File: src/rtl/hex_display_ctrl.sv
// Six-digit seven-segment display controller.
// A request carries a 24-bit value, a mode bit (hex or decimal) and six
// decimal-point bits. Hex values and decimal overflows are encoded one
// cycle after acceptance. Other decimal values first pass through a
// 20-iteration double-dabble BCD conversion.
//
// Handshake: a request transfers on a rising edge where in_valid and in_ready
// are both 1. in_ready is high only while IDLE. A request that is presented
// while busy is not queued, and in_valid may stay high until it is taken.
// Both segment buses update together on the ENCODE edge. done is high for
// the one cycle that follows that edge.
module hex_display_ctrl #(
    parameter bit BLANK_LZ   = 1'b1,
    parameter bit ACTIVE_LOW = 1'b1
) (
    input  logic        clk_clk,
    input  logic        reset_reset_n,
    input  logic        in_valid,
    output logic        in_ready,
    input  logic [23:0] in_value,
    input  logic        in_hex,
    input  logic [5:0]  in_dp,
    output logic [31:0] hex3_hex0,
    output logic [15:0] hex5_hex4,
    output logic        done
);

    typedef enum logic [1:0] {
        IDLE   = 2'd0,
        SHIFT  = 2'd1,
        ENCODE = 2'd2
    } state_t;

    // state is kept as a named enum so checkers can bind to it hierarchically
    state_t      state;
    state_t      state_nxt;

    logic [23:0] bcd;        // BCD digits (decimal) or raw nibbles (hex)
    logic [19:0] bin;        // binary bits still to be shifted into bcd
    logic [23:0] bcd_adj;
    logic [4:0]  iter_cnt;
    logic        mode_hex;
    logic        ovf;
    logic [5:0]  dp_q;
    logic        accept;
    logic        in_ovf;
    logic        seg_load;
    logic [47:0] seg_nxt;

    localparam logic [47:0] SEG_OFF = ACTIVE_LOW ? {48{1'b1}} : 48'h0;

    assign accept = in_valid & in_ready;
    assign in_ovf = (in_value > 24'd999999);

    function automatic logic [6:0] glyph(input logic [3:0] d);
        case (d)
            4'h0: glyph = 7'h3F;
            4'h1: glyph = 7'h06;
            4'h2: glyph = 7'h5B;
            4'h3: glyph = 7'h4F;
            4'h4: glyph = 7'h66;
            4'h5: glyph = 7'h6D;
            4'h6: glyph = 7'h7D;
            4'h7: glyph = 7'h07;
            4'h8: glyph = 7'h7F;
            4'h9: glyph = 7'h6F;
            4'hA: glyph = 7'h77;
            4'hB: glyph = 7'h7C;
            4'hC: glyph = 7'h39;
            4'hD: glyph = 7'h5E;
            4'hE: glyph = 7'h79;
            default: glyph = 7'h71;
        endcase
    endfunction

    // State register; reset aborts any conversion in flight
    always_ff @(posedge clk_clk or negedge reset_reset_n) begin
        if (!reset_reset_n) state <= IDLE;
        else                state <= state_nxt;
    end

    // Next-state logic: hex and overflow skip the BCD conversion
    always_comb begin
        state_nxt = state;
        case (state)
            IDLE: begin
                if (accept) state_nxt = (in_hex || in_ovf) ? ENCODE : SHIFT;
            end
            SHIFT: begin
                if (iter_cnt == 5'd19) state_nxt = ENCODE;
            end
            ENCODE:  state_nxt = IDLE;
            default: state_nxt = IDLE;
        endcase
    end

    // FSM outputs: ready only when idle, segment load on the ENCODE edge
    always_comb begin
        in_ready = (state == IDLE);
        seg_load = (state == ENCODE);
    end

    // Double-dabble correction: add 3 to every BCD nibble that is 5 or more
    always_comb begin
        bcd_adj = bcd;
        for (int i = 0; i < 6; i++) begin
            if (bcd[4*i +: 4] >= 4'd5) bcd_adj[4*i +: 4] = bcd[4*i +: 4] + 4'd3;
        end
    end

    // Conversion datapath. In hex mode, bcd holds the value's nibbles directly
    always_ff @(posedge clk_clk or negedge reset_reset_n) begin
        if (!reset_reset_n) begin
            bcd      <= '0;
            bin      <= '0;
            iter_cnt <= '0;
            mode_hex <= 1'b0;
            ovf      <= 1'b0;
            dp_q     <= '0;
        end else if (accept) begin
            bcd      <= in_hex ? in_value : 24'h0;
            bin      <= in_value[19:0];
            iter_cnt <= '0;
            mode_hex <= in_hex;
            ovf      <= !in_hex && in_ovf;
            dp_q     <= in_dp;
        end else if (state == SHIFT) begin
            {bcd, bin} <= {bcd_adj[22:0], bin, 1'b0};
            iter_cnt   <= iter_cnt + 5'd1;
        end
    end

    // Glyph selection, overflow dashes, leading-zero blanking and polarity
    always_comb begin : seg_build
        logic       lead;
        logic [3:0] d;
        logic [6:0] g;
        logic [7:0] b;
        seg_nxt = '0;
        lead    = 1'b1;
        d       = '0;
        g       = '0;
        b       = '0;
        for (int i = 5; i >= 0; i--) begin
            d = bcd[4*i +: 4];
            g = glyph(d);
            if (ovf) begin
                g = 7'h40;
            end else if (!mode_hex && BLANK_LZ && lead && (i != 0) && (d == 4'h0)) begin
                g = 7'h00;
            end
            if (d != 4'h0) lead = 1'b0;
            b = {dp_q[i], g};
            seg_nxt[8*i +: 8] = ACTIVE_LOW ? ~b : b;
        end
    end

    // Output registers: update and pulse done only on the ENCODE edge
    always_ff @(posedge clk_clk or negedge reset_reset_n) begin
        if (!reset_reset_n) begin
            hex3_hex0 <= SEG_OFF[31:0];
            hex5_hex4 <= SEG_OFF[47:32];
            done      <= 1'b0;
        end else begin
            done <= seg_load;
            if (seg_load) begin
                hex3_hex0 <= seg_nxt[31:0];
                hex5_hex4 <= seg_nxt[47:32];
            end
        end
    end

endmodule

File: config.mk
export PLATFORM = asap7
export DESIGN_NAME = hex_display_ctrl
export DESIGN_NICKNAME = d
export VERILOG_FILES = /design/src/rtl/hex_display_ctrl.sv
export SDC_FILE = /design/constraint.sdc
export NUM_CORES = 1
export LEC_CHECK = 0
export BUFFER_PORTS_ARGS = -buffer_cell BUFx2_ASAP7_75t_R
export CAP_MARGIN = 25
export CORE_MARGIN = 1
export CORE_UTILIZATION = 45
export CORNER = TC
export DETAILED_ROUTE_END_ITERATION = 16
export PLACE_DENSITY_LB_ADDON = 0.25
export SLEW_MARGIN = 20
export SYNTH_ARGS = -nofsm -noshare
export SYNTH_HDL_FRONTEND = slang
export SYNTH_SLANG_ARGS = --single-unit
File: constraint.sdc
# times in ps, capacitances in fF
create_clock -name clk_clk -period 260 [get_ports clk_clk]
set_input_delay 52 -clock clk_clk [delete_from_list [all_inputs] [get_ports clk_clk]]
set_output_delay 52 -clock clk_clk [all_outputs]
set_load 2 [all_outputs]
After elaboration in Yosys (flattened, before gate mapping)
Memory sizes are Yosys's and may differ from the RTL's.
Index checks and enable logic that the tools add are counted.
{"block": "totals", "reg_bits": 108, "rom_bits": 672, "input_bits": 34, "word_cells": 99, "mem_count": 6}
{"name": "(no name shown)", "depth": 16, "word_bits": 7, "rd": 1, "rd_ports_with_merged_regs": 0, "write_ports": 0, "line_no": "56", "text": "case (d)"}
{"name": "(no name shown)", "depth": 16, "word_bits": 7, "rd": 1, "rd_ports_with_merged_regs": 0, "write_ports": 0, "line_no": "56"}
{"name": "(no name shown)", "depth": 16, "word_bits": 7, "rd": 1, "rd_ports_with_merged_regs": 0, "write_ports": 0, "line_no": "56"}
{"name": "(no name shown)", "depth": 16, "word_bits": 7, "rd": 1, "rd_ports_with_merged_regs": 0, "write_ports": 0, "line_no": "56"}
{"name": "(no name shown)", "depth": 16, "word_bits": 7, "rd": 1, "rd_ports_with_merged_regs": 0, "write_ports": 0, "line_no": "56"}
{"name": "(no name shown)", "depth": 16, "word_bits": 7, "rd": 1, "rd_ports_with_merged_regs": 0, "write_ports": 0, "line_no": "56"}
{"block": "classes", "n_addsub": 7, "n_lt_le_gt_ge": 7, "eq_ne": 5, "n_mux": 32, "n_bitwise": 7, "n_reduce_logical": 25}
{"op": "$mux 7", "n": 11}
{"op": "$mux 24", "n": 3}
{"op": "$not 8->8", "n": 6}
{"op": "$mux 20", "n": 2}
{"op": "$ge 4x3->1 const B", "n": 6}
{"op": "$gt 24x20->1 const B", "n": 1}
{"op": "$add 4x2->4 const B", "n": 5}
{"op": "$logic_not 4->1", "n": 5}
{"op": "$mux 4", "n": 5}
{"op": "$reduce_bool 4->1", "n": 4}
{"op": "$logic_and 1x1->1", "n": 10}
{"op": "$mux 5", "n": 2}
{"op": "$mux 2", "n": 3}
{"op": "$add 5x1->5 const B", "n": 1}
{"op": "$eq 5x5->1 const B", "n": 1}
{"op": "$mux 1", "n": 4}
{"op": "$pmux 2 s2", "n": 1}
{"op": "$add 3x2->3 const B", "n": 1}
{"op": "$mux 3", "n": 1}
{"op": "$eq 2x1->1 const B", "n": 1}
{"op": "$eq 2x2->1 const B", "n": 1}
{"op": "$logic_not 1->1", "n": 2}
{"op": "$logic_not 2->1", "n": 1}
{"op": "$ne 2x1->1 const B", "n": 1}
{"op": "other kinds (5)", "n": 5}

Logic depth before layout (Yosys ltp)
{"block": "logic_depth", "depth_word": 10, "ltp_mapped": 7, "ltp_nobuf": 5}

Worst setup path after synthesis
Ideal clock, no wire load.
{"block": "synth_path", "path_type": "register to register", "startpoint": "register bcd[15]", "endpoint": "register hex3_hex0[8]", "setup_ps": 27.9, "t_arrival_ps": 211.5, "required_time_ps": 232.1, "slack_ps": 20.6, "path_stages_with_launch": 6, "n_path_buf": 1, "cell_sequence": "DFFASRHQNx1 > BUFx4f > AND4x1 > AND5x2 > NOR3x1 > AOI22x1"}
{"block": "synth_via", "elab_chain_len": 8}
{"item": "start, declared", "line_no": "38", "text": "logic [23:0] bcd;"}
{"item": "start signal, assigned", "line_no": "121", "text": "bcd <= in_hex ? in_value : 24'h0;"}
{"item": "start signal, assigned", "line_no": "128", "text": "{bcd, bin} <= {bcd_adj[22:0], bin, 1'b0};"}
{"item": "$reduce_bool 4->1", "line_no": "152", "text": "if (d != 4'h0) lead = 1'b0;"}
{"item": "$mux 1 (2 in a row)", "line_no": "152"}
{"item": "$logic_and 1x1->1 (2 in a row)", "line_no": "149", "text": "end else if (!mode_hex && BLANK_LZ && lead && (i != 0) && (d == 4'h0)) begin"}
{"item": "$mux 7", "line_no": "149"}
{"item": "$mux 7", "line_no": "147", "text": "if (ovf) begin"}
{"item": "$not 8->8", "line_no": "154", "text": "seg_nxt[8*i +: 8] = ACTIVE_LOW ? ~b : b;"}
{"item": "end signal, assigned", "line_no": "161", "text": "hex3_hex0 <= SEG_OFF[31:0];"}
{"item": "end signal, assigned", "line_no": "167", "text": "hex3_hex0 <= seg_nxt[31:0];"}
{"item": "end, declared", "line_no": "23", "text": "output logic [31:0] hex3_hex0,"}
Every way passes these cells.
A chain may end at the register's enable or synchronous reset.

Final worst setup path
{"block": "layout_path", "startpoint": "register state[1]", "endpoint": "output port in_ready"}
{"block": "layout_via", "elab_chain_len": 1}
{"item": "start, declared", "line_no": "35", "text": "state_t state;"}
{"item": "start signal, assigned", "line_no": "79", "text": "else state <= state_nxt;"}
{"item": "$logic_not 2->1", "line_no": "99", "text": "in_ready = (state == IDLE);"}
{"item": "end, declared", "line_no": "19", "text": "output logic in_ready,"}
Every way passes these cells.

==> qor.yml <==
status: "complete, no violations"
via_per_inst: 7.35
cts_max_level: 3
ios: 84
slowest_stage: "DFFASRHQNx1"
initial_core_util_pct: 46.1
power_leakage_nw: 77.4
pwr-share-clk_pct: 12.9
routed-wl-m4_um: 208
rrSetupSlack_ps: 6
synth.cell_area_um2: 99.8
gr-usage-all-layers_pct: 9.09
diodes: 0
switching_share_pct: 39.5
area_growth_pct: 17.3
cts_max_path_buffers: 2
power_density_nw_per_um2: 18300
hold_class: "in -> reg"
grt_first_pass_wirelength_um: 3400
numClockSinks: 108
fin_skew_ps: 5.69
p_int_mw: 1.30
share_comb_of_total_power_pct: 53.5
finalSetupViolations: 0
hold_viol: 0
drt-m2-wl_um: 830
finalPower_mw: 2.15
synth-seq-area-share_pct: 41.0
firstDrtPassIters: 4
crit_end: "in_ready"
grtUsagem3_pct: 17.6
ys_types: 42
root_buffer: "BUFx4"
irDropWorstVdd_mv: 6.72
start_kind: "register"
switchingPower_mw: 0.849
insertion_delay_ps: 68
layout_min_cycle_time_ps: 256
nNetsFinal: 958
crit_start: "state[1]"
worstMarginPinSlew_ps: 85.9
drv_slew: 0
syn_avg_cell_area_um2: 0.140
routedWlPerCell_um: 2.05
cp_slowest_stage_delay_ps: 84
drt_iter0_markers: 223
grt_setup_unrepaired: "true"
synth_top_area_share_pct: 41.0
top_usage_layer: "M2"
fmax_mhz: 3910
post-route-period-util_pct: 98.3
wl_m3_um: 1010
worstPathArrival_ps: 204
fp.dieW_um: 16.9
path_cells: "AND2x4, BUFx3"
use_m2_pct: 22.5
io_buffers: 83
die_h_um: 16.9
crit_required_ps: 208
layout-drive-gt1-share_pct: 32.4
end_kind: "output port"
drc: 0
numCtsBuffers: 9
gp_congestion: 0.558
totalWireLength_um: 2120
core_um2: 217
drtAntennaViolNets: 0
synth_cells: 714
cts_tree: "built"
yosys_warnings: 1
grt_max_degree: 25
fin_area_um2: 117
dieArea_um2: 285
min_path_cells: 2
ys_seq_elements: 108
maxCapViolCount: 0
r2r_start: "state[1]"
holdWs_ps: 1.81
cts.clk_slew.worst_paths_ps: 33
dp_hpwl_um: 1570
grtUsagem4_pct: 1.90
seq_power_share_pct: 33.6
worst-setup-path-type: "reg -> out"
synth_largest_area_cell: "DFFASRHQNx1"
slew_headroom_pct: 73.2
dpl_cell_area_um2: 114
worst_r2r_path_depth: 5
rows: 54
synth_area_leaders: "DFFASRHQNx1 41%, AO21x1 6.8%, AOI22x1 4.7%, INVx1 4.3%, AO32x1 3.3%"
grt_pass1_vias: 6750
worstPathMaxFanout: 4
vias: 7618
timing.rr.end: "bcd[1]"
grt-ovfl-total: 0
==> what timing repair did <==
| item | CTS | global route |
|---|---|---|
| hold buffers | 7 | 0 |
| endpoints found under the hold margin | 22 | 0 |
| cloned | 0 | 0 |
| setup buffers | 2 | 0 |
| pin swaps | 1 | 2 |
| setup endpoints to repair | 2 | 9 |
| gates resized for setup | 1 | 4 |
==> routing by layer <==
layer	vias to the layer above	part of all wire (%)
M4	70	9.8
M2	4246	39
M7	-	0
M5	0	3.3
M1	2831	-
M3	471	48
M6	0	0
==> area by class of cell <==
| cell class | count | area [um^2] |
|---|---|---|
| fillers | 1201 | 99.4 |
| multi-input cells | 444 | 49.4 |
| flip-flops and latches | 108 | 40.9 |
| repair buffers | 152 | 12.6 |
| tie cells | 108 | 4.72 |
| inverters | 101 | 4.49 |
| well taps | 108 | 3.15 |
| clock buffers | 14 | 1.62 |
| clock inverters | 2 | 0.190 |
==> cell families (layout without fill, tap and decap cells) <==
group	after synthesis	after routing	synth area share, %
xor gates and xnor gates	15	15	2.41
adders and majority gates	6	6	0.789
DFF	108	108	41.0
other	1	108	0.0438
and+or+nand+nor	178	178	16.9
buffers and inverters	161	269	9.54
AOI/OAI and AO/OA	245	245	29.3
==> cell usage after synthesis <==
master	number
AND4x1	13
OA31x2	3
OAI22x1	1
AO221x2	1
AND5x1	1
NAND2x1	32
AND5x2	2
XOR2x2	1
INVx3	2
AO21x1	78
NOR2x1	27
AOI21x1	8
NOR2x2	2
AOI211x1	5
MAJx2	6
XNOR2x2	14
BUFx3	10
OA22x2	6
OA21x2	30
OA211x2	13
OR4x1	7
INVx1	99
BUFx6f	6
NAND2x2	1
BUFx4f	2
AND4x2	1
AND2x2	25
OR3x1	21
TIEHIx1	1
OAI21x1	4
DFFASRHQNx1	108
AOI22x1	32
OA33x2	4
AO22x1	8
AO31x2	8
AO221x1	16
BUFx2	42
AO32x1	28
AND2x4	2
NOR3x1	3
AND3x1	32
OR2x2	9
==> flip-flops by register name, summed over array words and instances (netlist names) <==
register / cells
bcd: 24
hex5_hex4: 16
iter_cnt: 5
mode_hex: 1
ovf: 1
bin: 20
dp_q: 6
state: 2
hex3_hex0: 32
done: 1
==> critical path, delay by kind of cell, from the launching register on <==
kind                   cells  cell delay, ps
AND/OR/NAND/NOR            1              34
flip-flops                 1              84
buffers and inverters      1              19
==> through the flow <==
stage	cells	setup TNS (ps)	setup WS, ps	util [%]
final	1037	0	4.38	54.1
after global placement	1012	0	5.72	52.9
after global routing	1037	-4.57	-4.57	54.1
after CTS	1037	0	0.971	54.0
after floorplan	821	0	20.6	-
after detailed placement	1012	0	1.69	52.9
==> cell usage in the layout, fill, tap and decap left out, types with 3 or more instances in the layout <==
cell         Yosys  routed
NOR3x1           3       3
BUFx2           42      90
BUFx3           10      54
OA21x2          30      30
OAI21x1          4       4
OA22x2           6       6
AND3x1          32      31
OR3x1           21      21
AND2x2          25      25
BUFx4            0       9
OA33x2           4       4
AOI21x1          8       8
XNOR2x2         14      14
NOR2x1          27      27
AO221x1         16      16
AOI22x1         32      32
AOI211x1         5       5
TIEHIx1          1     108
AO22x1           8       8
OR4x1            7       7
AND4x1          13      13
DFFASRHQNx1    108     108
AO32x1          28      28
AO21x1          78      78
OA211x2         13      13
BUFx6f           6       8
MAJx2            6       6
NAND2x1         32      31
AO31x2           8       8
OA31x2           3       3
INVx1           99      98
OR2x2            9       9
==> worst min-delay path by stage <==
stage | from | end | slack (ps)
finish | in_value[23] | bcd[23] | 2
global route | in_value[23] | bcd[23] | 0.1
CTS | in_value[1] | bin[1] | 1
detailed placement | hex3_hex0[9] | hex3_hex0[9] | 57
global placement | hex5_hex4[2] | hex5_hex4[2] | 57
floorplan | reset_reset_n | hex3_hex0[0] | 25
==> power groups by stage <==
stage	clock (mW)	sequential [mW]	combinational, mW
5_1_grt	0.294	0.731	1.21
3_5_place_dp	0	0.738	1.14
4_1_cts	0.280	0.723	1.15
6_report	0.278	0.722	1.15
2_1_floorplan	0	0.726	0.924
3_3_place_gp	0	0.736	1.14
No activity file was read; power rests on OpenSTA's default activity.
